### config.mk
export PLATFORM = asap7
export DESIGN_NAME = seg_scan_ctrl
export DESIGN_NICKNAME = d
export VERILOG_FILES = /design/src/rtl/seg_scan_ctrl.sv
export SDC_FILE = /design/constraint.sdc
export NUM_CORES = 1
export LEC_CHECK = 0
export BUFFER_PORTS_ARGS = -buffer_cell BUFx2_ASAP7_75t_R
export CORE_AREA = 1.5 1.5 12.5 12.7
export CORNER = TC
export DETAILED_ROUTE_END_ITERATION = 8
export DIE_AREA = 0 0 14 14.2
export PLACE_DENSITY = 0.82
export SLEW_MARGIN = 20
export SYNTH_ARGS = -nofsm -noshare
export SYNTH_HDL_FRONTEND = slang
export SYNTH_SLANG_ARGS = --single-unit
### constraint.sdc
# times in ps, capacitances in fF
create_clock -name clk -period 962 [get_ports clk]
set_input_delay 144.3 -clock clk [delete_from_list [all_inputs] [get_ports clk]]
set_output_delay 144.3 -clock clk [all_outputs]
set_load 1 [all_outputs]
### src/rtl/seg_scan_ctrl.sv
// seg_scan_ctrl: multiplexed 7-segment display scanner with a built-in hex decoder.
// It adds per-digit decimal point, blank, blink and leading-zero suppression, and
// takes a snapshot of its inputs at each frame start so a frame never tears.
// Ports:
//   clk, rst (async, active-low)   clock and reset
//   en                             scan enable; 0 turns the display dark
//   digits_in[4*DIGITS]            packed nibbles, digit 0 = rightmost
//   dp_in / blank_in / blink_in    per-digit decimal point / force dark / blink
//   lz_suppress                    leading-zero suppression enable
//   seg[8]                         active-high segments, seg[7] = dp
//   an[DIGITS]                     active-high one-hot digit enable
//   frame_tick                     one-cycle pulse after each frame wrap
module seg_scan_ctrl #(
    parameter int unsigned SCAN_DIV     = 50000,
    parameter int unsigned DIGITS       = 4,
    parameter int unsigned BLINK_FRAMES = 250
) (
    input  logic                  clk,
    input  logic                  rst,
    input  logic                  en,
    input  logic [4*DIGITS-1:0]   digits_in,
    input  logic [DIGITS-1:0]     dp_in,
    input  logic [DIGITS-1:0]     blank_in,
    input  logic [DIGITS-1:0]     blink_in,
    input  logic                  lz_suppress,
    output logic [7:0]            seg,
    output logic [DIGITS-1:0]     an,
    output logic                  frame_tick
);

    localparam int unsigned CNT_W  = $clog2(SCAN_DIV);
    localparam int unsigned IDX_W  = (DIGITS > 1) ? $clog2(DIGITS) : 1;
    localparam int unsigned BCNT_W = (BLINK_FRAMES > 1) ? $clog2(BLINK_FRAMES) : 1;

    typedef enum logic {OFF, RUN} state_t;

    typedef struct packed {
        logic [4*DIGITS-1:0] digits;
        logic [DIGITS-1:0]   dp;
        logic [DIGITS-1:0]   blank;
        logic [DIGITS-1:0]   blink;
        logic                lz;
    } snap_t;

    state_t              state, state_n;
    logic [CNT_W-1:0]    cnt, cnt_n;
    logic [IDX_W-1:0]    idx, idx_n;
    logic [BCNT_W-1:0]   bcnt, bcnt_n;
    logic                bph, bph_n;
    snap_t               snap, snap_n, sample;
    logic [7:0]          seg_n;
    logic [DIGITS-1:0]   an_n;
    logic                tick_n;

    logic                lit;
    logic [DIGITS-1:0]   supp;
    logic                zero_run;
    logic [3:0]          cur_nib;
    logic                cur_dp, cur_blank, cur_blink, cur_supp;

    // Hex nibble to a..g segment pattern
    function automatic logic [6:0] hex7(input logic [3:0] n);
        case (n)
            4'h0: hex7 = 7'h3F;  4'h1: hex7 = 7'h06;
            4'h2: hex7 = 7'h5B;  4'h3: hex7 = 7'h4F;
            4'h4: hex7 = 7'h66;  4'h5: hex7 = 7'h6D;
            4'h6: hex7 = 7'h7D;  4'h7: hex7 = 7'h07;
            4'h8: hex7 = 7'h7F;  4'h9: hex7 = 7'h6F;
            4'hA: hex7 = 7'h77;  4'hB: hex7 = 7'h7C;
            4'hC: hex7 = 7'h39;  4'hD: hex7 = 7'h5E;
            4'hE: hex7 = 7'h79;  default: hex7 = 7'h71;
        endcase
    endfunction

    // State and output registers
    always_ff @(posedge clk or negedge rst) begin
        if (!rst) begin
            state      <= OFF;
            cnt        <= '0;
            idx        <= '0;
            bcnt       <= '0;
            bph        <= 1'b0;
            snap       <= '0;
            seg        <= '0;
            an         <= '0;
            frame_tick <= 1'b0;
        end else begin
            state      <= state_n;
            cnt        <= cnt_n;
            idx        <= idx_n;
            bcnt       <= bcnt_n;
            bph        <= bph_n;
            snap       <= snap_n;
            seg        <= seg_n;
            an         <= an_n;
            frame_tick <= tick_n;
        end
    end

    // Next-state scan sequencing, then slot output from the next-state view
    always_comb begin
        state_n = state;
        cnt_n   = cnt;
        idx_n   = idx;
        bcnt_n  = bcnt;
        bph_n   = bph;
        snap_n  = snap;
        tick_n  = 1'b0;
        lit     = 1'b0;
        seg_n   = '0;
        an_n    = '0;

        sample.digits = digits_in;
        sample.dp     = dp_in;
        sample.blank  = blank_in;
        sample.blink  = blink_in;
        sample.lz     = lz_suppress;

        unique case (state)
            OFF: begin
                if (en) begin
                    state_n = RUN;
                    snap_n  = sample;
                    cnt_n   = '0;
                    idx_n   = '0;
                    lit     = 1'b1;
                end
            end
            RUN: begin
                if (!en) begin
                    state_n = OFF;
                    cnt_n   = '0;
                    idx_n   = '0;
                    bcnt_n  = '0;
                    bph_n   = 1'b0;
                end else begin
                    lit = 1'b1;
                    if (cnt == CNT_W'(SCAN_DIV - 1)) begin
                        cnt_n = '0;
                        if (idx == IDX_W'(DIGITS - 1)) begin
                            // Frame wrap: fresh snapshot, tick, advance blink timing
                            idx_n  = '0;
                            snap_n = sample;
                            tick_n = 1'b1;
                            if (bcnt == BCNT_W'(BLINK_FRAMES - 1)) begin
                                bcnt_n = '0;
                                bph_n  = ~bph;
                            end else begin
                                bcnt_n = bcnt + BCNT_W'(1);
                            end
                        end else begin
                            idx_n = idx + IDX_W'(1);
                        end
                    end else begin
                        cnt_n = cnt + CNT_W'(1);
                    end
                end
            end
            default: state_n = OFF;
        endcase

        // A digit is suppressed while every nibble from the top down to it is zero
        supp     = '0;
        zero_run = snap_n.lz;
        for (int i = int'(DIGITS) - 1; i >= 1; i--) begin
            zero_run = zero_run && (snap_n.digits[4*i +: 4] == 4'h0);
            supp[i]  = zero_run;
        end

        cur_nib   = '0;
        cur_dp    = 1'b0;
        cur_blank = 1'b0;
        cur_blink = 1'b0;
        cur_supp  = 1'b0;
        for (int i = 0; i < int'(DIGITS); i++) begin
            if (idx_n == IDX_W'(i)) begin
                cur_nib   = snap_n.digits[4*i +: 4];
                cur_dp    = snap_n.dp[i];
                cur_blank = snap_n.blank[i];
                cur_blink = snap_n.blink[i];
                cur_supp  = supp[i];
            end
        end

        if (lit && !(cur_blank || (cur_blink && bph_n))) begin
            if (cur_supp) begin
                if (cur_dp) begin
                    an_n  = DIGITS'(1) << idx_n;
                    seg_n = 8'h80;
                end
            end else begin
                an_n  = DIGITS'(1) << idx_n;
                seg_n = {cur_dp, hex7(cur_nib)};
            end
        end
    end

endmodule

# Yosys cells after proc, flatten, opt, wreduce, memory -nomap -nowiden
# Memories as Yosys holds them, arrays and structs flattened.
# Index checks and enable logic that the tools add are counted.
# totals
latch_bits	0
memories	1
input_bits	32
elab_cells	94
ff_bits	70
romBits	112
mem_bits_rw	0
output_inout_bits	13
# mem_list
name	words	width	rd	rd_ports_with_merged_regs	write_ports	line_no	text
(no name shown)	16	7	1	0	0	63	case (n)
# classes
shifts	1
div_mod_pow	0
n_mux	53
reduce_logical	12
bitwise_logic	2
add_sub_neg	3
n_eq_ne	9
n_lt_le_gt_ge	0
n_mul	0
# op_table
operator	count
$mux 29	4
$pmux 29 s2	1
$mux 8	7
$mux 16	3
$pmux 16 s2	1
$mux 4	7
$mux 1	25
$add 16x1->16 const B	1
$eq 16x16->1 const B	1
$logic_not 4->1	3
$add 8x1->8 const B	1
$eq 8x8->1 const B	1
$mux 2	4
$eq 2x2->1 const B	3
$logic_and 1x1->1	5
$ne 2x1->1 const B	2
$pmux 2 s2	1
$shl 1x2->4 const A	1
$reduce_and 3->1	1
$add 2x1->2 const B	1
$eq 2x1->1 const B	1
$logic_not 2->1	1
$ne 2x2->1 const B	1
$not 1->1	2
2 further kinds	2

# Depth between registers and ports, before layout
# Gate-level depths: netlist of run 1.
# depth
depth_word	15
depth_mapped	13
ltp_nobuf	10

# Least setup slack after synthesis of run 1
# Ideal clock, no wire load.
# synth_timing
path_type	reg-to-reg
from	reg cnt[2]
to	reg seg[3]
t_required_ps	953.7
setup_ps	8.3
slack_ps	477.6
t_arrival_ps	476.1
stages_incl_launch_ff	13
period_less_slack_ps	484.4
n_path_buf	2
cell_sequence	DFFASRHQNx1 -> OR4x2 -> OR5x1 -> OA21x2 -> OA31x2 -> INVx4 -> BUFx12f -> BUFx16f -> NOR3x1 -> OR4x2 -> OR3x1 -> OA211x2 -> OA21x2
# synth_between
elab_chain_cells	14
# synth_rtl
element	line_no	text
start: declaration	46	logic [CNT_W-1:0] cnt, cnt_n;
start signal: assignment	89	cnt <= cnt_n;
$eq 16x16->1 (*)	138	if (cnt == CNT_W'(SCAN_DIV - 1)) begin
$mux 2 (*)	138	
$mux 2 (*)	130	if (!en) begin
$pmux 2 s2 (*)	119	unique case (state)
net idx_n[0]	47	logic [IDX_W-1:0] idx, idx_n;
parallel branches: the longest is 9 deep, another holds $mem_v2 16x7	-	
$mux 8 (*)	185	if (lit && !(cur_blank || (cur_blink && bph_n))) begin
net seg_n[3]	51	logic [7:0] seg_n;
end signal: assignment	94	seg <= seg_n;
end: declaration	26	output logic [7:0] seg,
# Mark *: on every way through the listed nets, which the timed path passes.
# A chain may end at the register's enable or synchronous reset.

# Worst setup path in the final report of run 1
# layout_timing
from	reg cnt[0]
to	reg seg[5]
# layout_between
elab_chain_cells	14
# layout_rtl
element	line_no
$eq 16x16->1 (*)	138
parallel branches: the longest is 12 deep, another holds $mem_v2 16x7	-
$mux 8 (*)	185
net seg_n[5]	51
# Marks and branches as above.

==> results.yml, run 1 <==
status:
  status: "complete, no violations"
grt:
  grt_pass1_vias: 4781
  grt_pass1_wl_um: 2250
  grt_usage_pct: 8.54
  overflow: 0
  grt_max_degree: 71
detailed_routing:
  wirelength_um: 1380
  routed_via_density: 7.51
  dr.first_iter.drc_count: 57
  first_pass_iters: 4
  route.antenna.remaining_nets: 0
  route.detailed.drc: 0
  vias: 5191
  avgRoutedWirePerCell_um: 2.00
setup_path:
  cp_num_buf_inv: 0
  cp.arrival_ps: 626
  rrSetupSlack_ps: 383
  cp_cell_sequence: "OR4x2 -> OR5x1 -> OA31x2 -> OR2x2 -> OA211x2 -> OA21x2 -> AO211x2 -> AOI211x1 -> AND3x1"
  reg2regPathDepth: 9
  cp.required_ps: 1009
  cp-start-kind: "register"
  worstSetupEndpointType: "register"
  r2r-end: "seg[5]$_DFF_PN0_"
  critPathKind: "register to register"
  path_max_fanout: 23
  cp_top_family: "simple AND/OR/NAND/NOR gates"
  slowest_delay_ps: 96
  cp_slowest_cell: "DFFASRHQNx1"
  timing.rr.start: "cnt[0]$_DFFE_PN0P_"
synth:
  netlist_area_um2: 70.9
  synth_top_cell_by_area: "DFFASRHQNx1"
  synth_warnings: 1
  yosysUniqueCellTypes: 40
  async_reset_ff_share_pct: 100
  yosysTopAreaCellShare_pct: 37.4
  avgSynthCellArea_um2: 0.137
  yosysSeqAreaShare_pct: 37.4
  synth_area_leaders: "DFFASRHQNx1 37%, OR3x1 4.9%, OA21x2 4.0%, NAND2x1 3.9%, AND2x2 3.6%"
  ys.flop_type: "DFFASRHQNx1"
  ys_ff_latch: 70
  synth_common_cells: "70 x DFFASRHQNx1, 55 x INVx1, 40 x OR3x1, 32 x NAND2x1"
  synth_cells: 517
  synth.most_common_cell: "DFFASRHQNx1"
floorplanning:
  die_width_um: 14
  coreArea_um2: 121
  num_rows: 41
  die_area_um2: 199
  io_pins: 45
  initial_core_util_pct: 58.4
  fp.dieH_um: 14.2
sta:
  maxSlewViolCount: 0
  rsz0062_at_grt: "false"
  relSlewSlack_pct: 27.6
  post-route-period-util_pct: 60.2
  timing_hold_violations_final: 0
  clock_skew_ps: 4.06
  setup_tns_ps: 0
  tightest_slew_ps: 232
  fmax_ghz: 1.73
  min_period_ps: 579
  setup_viol: 0
placed_design:
  place_area_um2: 76.1
  io_buffers: 44
  finalWeightedCongestion: 0.549
  dpl.hpwl_um: 1030
finish:
  area_growth_pct: 10.3
  final_nets: 636
  drive_gt1_share_pct: 30.2
  n_antenna_cell: 0
  design_area_um2: 78.2
clocking:
  cts_hold_buf: 0
  cts_made_buffers: 9
  cts_tree: "done"
  ctsHtreeMaxLevel: 3
  cts-root-buf: "BUFx4"
  cts_resized: 0
  clockBufferDepth: 2
  clk_pin_slew_worst_paths_ps: 26
  cts.sinks: 70
  cts_setup_buffers: 0
  clkLatencyLatePin_ps: 65
worst_hold_path:
  min_from: "snap[0]$_DFF_PN0_"
  min_to: "snap[0]$_DFF_PN0_"
  hold_class: "register to register"
  hold_depth: 1
pwr:
  p_per_area_nw_per_um2: 2190
  vdd_drop_max_uv: 1460
  leakagePower_nw: 51.9
flow_run:
  maxCapViolCount: 0
-- worst max-delay path by stage --
stage	start	to	slack (ps)	depth (start not counted)
final	cnt[0]$_DFFE_PN0P_	seg[5]$_DFF_PN0_	383	9
after global routing	cnt[0]$_DFFE_PN0P_	seg[5]$_DFF_PN0_	370	9
after CTS	cnt[0]$_DFFE_PN0P_	seg[5]$_DFF_PN0_	389	9
after detailed placement	en	seg[5]$_DFF_PN0_	331	11
after global placement	en	seg[5]$_DFF_PN0_	340	11
after floorplan	cnt[2]$_DFFE_PN0P_	seg[3]$_DFF_PN0_	478	12
-- placed cells by master (no fill, tap or decap), types with 14 or more instances in the layout --
cell	n
AND2x2	29
OAI21x1	20
TIEHIx1	70
AND3x1	20
BUFx2	44
AND4x1	18
OR4x1	14
OA211x2	16
INVx1	55
NOR2x1	14
OR3x1	40
NAND2x1	32
OA21x2	28
AO21x1	27
DFFASRHQNx1	70
-- sequential cells by signal, indices dropped and copies added, names as in the netlist --
signal	cells
idx	2
snap	29
seg	8
frame_tick	1
an	4
cnt	16
state	1
bcnt	8
bph	1
-- area by class of cell --
| type | count | area, um2 |
|---|---|---|
| clock buffers | 9 | 0.919 |
| clock inverters | 7 | 1.11 |
| fillers | 649 | 43.2 |
| inverters | 56 | 2.49 |
| multi-input cells | 351 | 38.3 |
| flip-flops and latches | 70 | 26.5 |
| well taps | 82 | 2.39 |
| tie cells | 70 | 3.06 |
| repair buffers | 46 | 3.38 |
-- logic make-up after synthesis --
logic type             after synthesis  synth area share, %
flip-flops                          70                 37.4
AO/OA/AOI/OAI                      136                 24.0
other                                1               0.0617
buffers and inverters               95                 8.52
XOR/XNOR                             1                0.226
AND/OR/NAND/NOR                    214                 29.7
-- power by group --
part	total, mW	switching, mW	internal [mW]
registers	0.0702	0.00466	0.0655
logic	0.0433	0.0233	0.0200
clock network	0.0575	0.0363	0.0212
total	0.171	0.0643	0.107
-- through the flow --
stage                     cells  setup WS [ps]  util [%]  hold WS, ps  power (mW)
after floorplan             586            478         -         55.0       0.109
after global placement      675            340      62.7         58.1       0.114
after detailed placement    675            331      62.7         59.0       0.115
after CTS                   691            389      64.4         58.1       0.171
after global routing        691            370      64.4         61.3       0.177
final                       691            383      64.4         58.0       0.171
-- layer usage --
layer / routed length (um) / global-route usage [%]
M4: 130 / 2.17
M3: 729 / 18.4
M7: 0 / 0
M6: 0 / 0
M5: 39 / 2.40
M2: 484 / 18.5
(Power assumes the default switching activity.)
==> inputs of run 2 (changes only) <==
==> constraint.sdc (replaced) <==
# times in ps, capacitances in fF
create_clock -name clk -period 588 [get_ports clk]
set_input_delay 88.2 -clock clk [delete_from_list [all_inputs] [get_ports clk]]
set_output_delay 88.2 -clock clk [all_outputs]
set_load 1 [all_outputs]
==> results.yml, run 2 (same netlist as run 1, synthesis figures left out) <==
detailed_routing:
  route.detailed.drc: 0
  m2Wirelength_um: 490
  avgRoutedWirePerCell_um: 2.06
  dr.first_iter.drc_count: 127
  dr_wl_m4_um: 144
  wirelength_um: 1440
  wl_m3_um: 756
  first_pass_iters: 4
  route.antenna.remaining_nets: 0
  vias: 5319
  routed_via_density: 7.61
clocking:
  ctsHtreeMaxLevel: 3
  clkLatencyLatePin_ps: 63
  cts_hold_buf: 0
  cts_tree: "done"
  cts.sinks: 70
  clockBufferDepth: 2
  cts_made_buffers: 9
  cts-root-buf: "BUFx4"
  cts_resized: 0
  cts_setup_buffers: 0
  clk_pin_slew_worst_paths_ps: 24
setup_path:
  cp-start-kind: "register"
  worstSetupEndpointType: "register"
  cp.required_ps: 636
  slowest_delay_ps: 86
  critPathKind: "register to register"
  timing.rr.start: "cnt[1]$_DFFE_PN0P_"
  cp.arrival_ps: 591
  path_max_fanout: 14
  crit_start: "cnt[1]$_DFFE_PN0P_"
  cp_slowest_cell: "DFFASRHQNx1"
  cp_cell_sequence: "OR4x2 -> OR5x1 -> OA31x2 -> BUFx3 -> OA21x2 -> OR4x2 -> AND4x1 -> NAND2x1 -> OA211x2 -> OA21x2"
placed_design:
  io_buffers: 44
  place_ws_ps: 52.4
  finalWeightedCongestion: 0.559
  dpl.hpwl_um: 1070
floorplanning:
  fp.dieH_um: 14.2
  die_width_um: 14
  num_rows: 41
  coreArea_um2: 121
  initial_core_util_pct: 58.4
  io_pins: 45
  die_area_um2: 199
sta:
  maxSlewViolCount: 0
  post-route-period-util_pct: 92.3
  tightest_slew_ps: 174
  fmax_ghz: 1.84
  relSlewSlack_pct: 45.7
  timing_hold_violations_final: 0
  setup_viol: 0
  rsz0062_at_grt: "false"
  min_period_ps: 542
  setup_tns_ps: 0
  timing.final.ws_setup_ps: 45.6
  clock_skew_ps: 3.85
grt:
  grt_usage_pct: 8.81
  grt_pass1_wl_um: 2310
  grt_max_degree: 40
  grt_pass1_vias: 4831
  overflow: 0
finish:
  area_growth_pct: 10.9
  drive_gt1_share_pct: 31.1
  largest_reg_flops: 29
  mostFrequentLayoutCells: "70 x DFFASRHQNx1, 70 x TIEHIx1, 55 x INVx1"
  final_util_pct: 64.8
  top_regs: "snap (29), cnt (16)"
  top_register: "snap"
  final_nets: 644
  n_antenna_cell: 0
pwr:
  p_per_area_nw_per_um2: 3660
  leakagePower_nw: 53.4
  vdd_drop_max_uv: 2580
  p_total_uw: 288
worst_hold_path:
  min_from: "lz_suppress"
  hold_class: "input pin to register"
flow_run:
  maxCapViolCount: 0
status:
  status: "complete, no violations"
[run 2: changes by cell type in the layout (fill, tap and decap cells not counted)]
cell and change:
INVx6 +1, BUFx10 +2, BUFx3 +8, INVx5 -1
CKINVDCx5p33 -1, CKINVDCx6p67 -1, BUFx2 +2, INVx3 -2
[run 2: worst max-delay path, delay by kind of cell, from the launching register on]
family          cells  cell delay, ps
simple gates        5             262
compound gates      4             136
flops               1              86
buf+inv             1              39
[run 2: metal layers]
layer / track usage (%) / part of all wire (%)
M7: 0 / 0
M6: 0 / 0
M5: 2.80 / 3.5
M4: 1.97 / 10
M3: 19.0 / 52
M2: 19.1 / 34
[run 2: final cells by class]
| type | instances | area [um2] |
|---|---|---|
| multi-input combinational | 351 | 38.3 |
| timing repair buffer | 54 | 4.08 |
| sequential | 70 | 26.5 |
| tap | 82 | 2.39 |
| inverter | 56 | 2.49 |
| tie | 70 | 3.06 |
| clock inverter | 3 | 0.306 |
| fill | 669 | 42.7 |
| clock buffer | 13 | 1.47 |
[run 2: worst paths after layout]
path / cells past startpoint / end / slack, ps
worst max-delay path: 10 / seg[3]$_DFF_PN0_ / 46
worst max register to register: 10 / seg[3]$_DFF_PN0_ / 46
max in group asynchronous: 2 / cnt[15]$_DFFE_PN0P_ / 413
worst min-delay path: 3 / snap[0]$_DFF_PN0_ / 46
min in group asynchronous: 1 / snap[7]$_DFF_PN0_ / 50
worst min register to register: 1 / snap[0]$_DFF_PN0_ / 57
[run 2: metrics by stage]
step / std cells / area (um2) / hold slack [ps]
after floorplan: 586 / 73.9 / 55.0
after global placement: 683 / 76.8 / 58.7
after detailed placement: 683 / 76.8 / 58.8
after CTS: 699 / 78.6 / 45.1
after global routing: 699 / 78.6 / 42.0
final: 699 / 78.6 / 46.0
[run 2: power by group]
part           leakage (nW)  switching [mW]  total, mW  internal [mW]
logic                  40.1          0.0388     0.0722         0.0334
registers              11.1         0.00724      0.114          0.107
clock network          2.21          0.0533      0.101         0.0480
==> inputs of run 3 (changes only) <==
--- a/config.mk
+++ b/config.mk
@@ -10,7 +10,7 @@
 export CORNER = TC
 export DETAILED_ROUTE_END_ITERATION = 8
 export DIE_AREA = 0 0 14 14.2
-export PLACE_DENSITY = 0.82
+export PLACE_DENSITY = 0.81
 export SLEW_MARGIN = 20
 export SYNTH_ARGS = -nofsm -noshare
 export SYNTH_HDL_FRONTEND = slang
==> constraint.sdc (replaced) <==
# times in ps, capacitances in fF
create_clock -name clk -period 645 [get_ports clk]
set_input_delay 96.75 -clock clk [delete_from_list [all_inputs] [get_ports clk]]
set_output_delay 96.75 -clock clk [all_outputs]
set_load 1 [all_outputs]
==> results.yml, run 3 (same netlist as run 1, synthesis figures left out) <==
status:
  status: "complete, no violations"
clocking:
  cts_setup_buffers: 0
  ctsHtreeMaxLevel: 3
  cts.sinks: 70
  cts_hold_buf: 0
  cts_made_buffers: 9
  clk_pin_slew_worst_paths_ps: 28
  cts_tree: "done"
  clockBufferDepth: 2
  cts-root-buf: "BUFx4"
  cts_resized: 0
  clkLatencyLatePin_ps: 66
grt:
  grt_pass1_vias: 4762
  grt_usage_pct: 8.86
  overflow: 0
  grt_pass1_wl_um: 2320
  grt_max_degree: 71
setup_path:
  cp_cell_sequence: "OR4x2 -> OR5x1 -> OA31x2 -> OR2x2 -> OA211x2 -> OA21x2 -> AO211x2 -> AOI211x1 -> AND3x1"
  r2r-end: "seg[5]$_DFF_PN0_"
  cp.arrival_ps: 618
  cp_slowest_cell: "DFFASRHQNx1"
  timing.rr.start: "cnt[0]$_DFFE_PN0P_"
  worstSetupEndpointType: "register"
  cp-start-kind: "register"
  rrSetupSlack_ps: 76
  path_max_fanout: 23
  cp.required_ps: 694
  slowest_delay_ps: 94
  reg2regPathDepth: 9
  critPathKind: "register to register"
placed_design:
  finalWeightedCongestion: 0.557
  place_area_um2: 76.1
  dpl.hpwl_um: 1030
  io_buffers: 44
sta:
  min_period_ps: 569
  relSlewSlack_pct: 29.9
  timing_hold_violations_final: 0
  rsz0062_at_grt: "false"
  tightest_slew_ps: 224
  post-route-period-util_pct: 88.2
  setup_tns_ps: 0
  fmax_ghz: 1.76
  setup_viol: 0
  maxSlewViolCount: 0
  clock_skew_ps: 4.63
pwr:
  leakagePower_nw: 52.0
  vdd_drop_max_uv: 2660
  p_clk_share_pct: 34.9
  switchingPower_uw: 99.8
  pwr-share-seq_pct: 40.2
  intPower_uw: 160
  switching_share_pct: 38.4
  comb_power_share_pct: 24.9
  p_per_area_nw_per_um2: 3310
finish:
  n_antenna_cell: 0
  largest_reg_flops: 29
  area_growth_pct: 11.0
  drive_gt1_share_pct: 30.2
  multi_input_area_um2: 38.3
  regArea_um2: 26.5
  mostFrequentLayoutCells: "70 x DFFASRHQNx1, 70 x TIEHIx1, 55 x INVx1"
  design_area_um2: 78.7
  top_register: "snap"
  top_regs: "snap (29), cnt (16)"
  final_nets: 636
  fill_cells: 638
worst_hold_path:
  min_to: "snap[4]$_DFF_PN0_"
  min_from: "blink_in[3]"
  hold_depth: 2
  hold_class: "input pin to register"
detailed_routing:
  route.antenna.remaining_nets: 0
  dr.first_iter.drc_count: 140
  routed_via_density: 7.66
  avgRoutedWirePerCell_um: 2.08
  route.detailed.drc: 0
  wirelength_um: 1440
  first_pass_iters: 4
  vias: 5293
floorplanning:
  fp.dieH_um: 14.2
  die_width_um: 14
  initial_core_util_pct: 58.4
  coreArea_um2: 121
  num_rows: 41
  io_pins: 45
  die_area_um2: 199
flow_run:
  maxCapViolCount: 0
==> run 3: how the worst max path moves through the flow <==
stage / slack (ps) / cells after the start / endpoint / from
after floorplan: 161 / 12 / seg[3]$_DFF_PN0_ / cnt[2]$_DFFE_PN0P_
after global placement: 92 / 9 / seg[5]$_DFF_PN0_ / en
after detailed placement: 82 / 9 / seg[5]$_DFF_PN0_ / cnt[0]$_DFFE_PN0P_
after CTS: 80 / 9 / seg[5]$_DFF_PN0_ / cnt[0]$_DFFE_PN0P_
after global routing: 61 / 9 / seg[5]$_DFF_PN0_ / cnt[0]$_DFFE_PN0P_
final: 76 / 9 / seg[5]$_DFF_PN0_ / cnt[0]$_DFFE_PN0P_
==> run 3: critical path, delay by kind of cell (launching register included) <==
family | cells | cell delay, ps
flip-flops | 1 | 94
AND/OR/NAND/NOR | 4 | 241
AO/OA/AOI/OAI | 5 | 207
==> run 3: final cells by class <==
cell class	instances	area share (%)
Multi-Input combinational cell	351	48.6
Sequential cell	70	33.7
Timing Repair Buffer	46	4.30
Tie cell	70	3.89
Inverter	56	3.17
Tap cell	82	3.04
Clock inverter	7	2.06
Clock buffer	9	1.17
==> run 3: power groups by stage <==
stage,clock network (mW),registers (mW),logic (mW)
3_3_place_gp,0,0.107,0.0631
2_1_floorplan,0,0.105,0.0585
3_5_place_dp,0,0.107,0.0641
5_1_grt,0.0961,0.105,0.0679
4_1_cts,0.0914,0.105,0.0644
6_report,0.0907,0.105,0.0648
==> run 3: per-layer routing <==
metal / track usage [%] / wire length (um)
M2: 19.1 / 490
M3: 19.3 / 775
M4: 1.97 / 125
M5: 2.69 / 44
M6: 0 / 0
M7: 0 / 0
==> run 3: stage by stage <==
step | util (%) | power [mW] | hold WS [ps] | cells | worst slack, ps
final | 64.8 | 0.260 | 51.0 | 691 | 75.9
after global routing | 64.8 | 0.269 | 46.4 | 691 | 60.7
after CTS | 64.8 | 0.260 | 50.5 | 691 | 79.7
after detailed placement | 62.7 | 0.172 | 58.6 | 675 | 81.9
after global placement | 62.7 | 0.170 | 58.1 | 675 | 92.4
after floorplan | - | 0.163 | 55.0 | 586 | 161
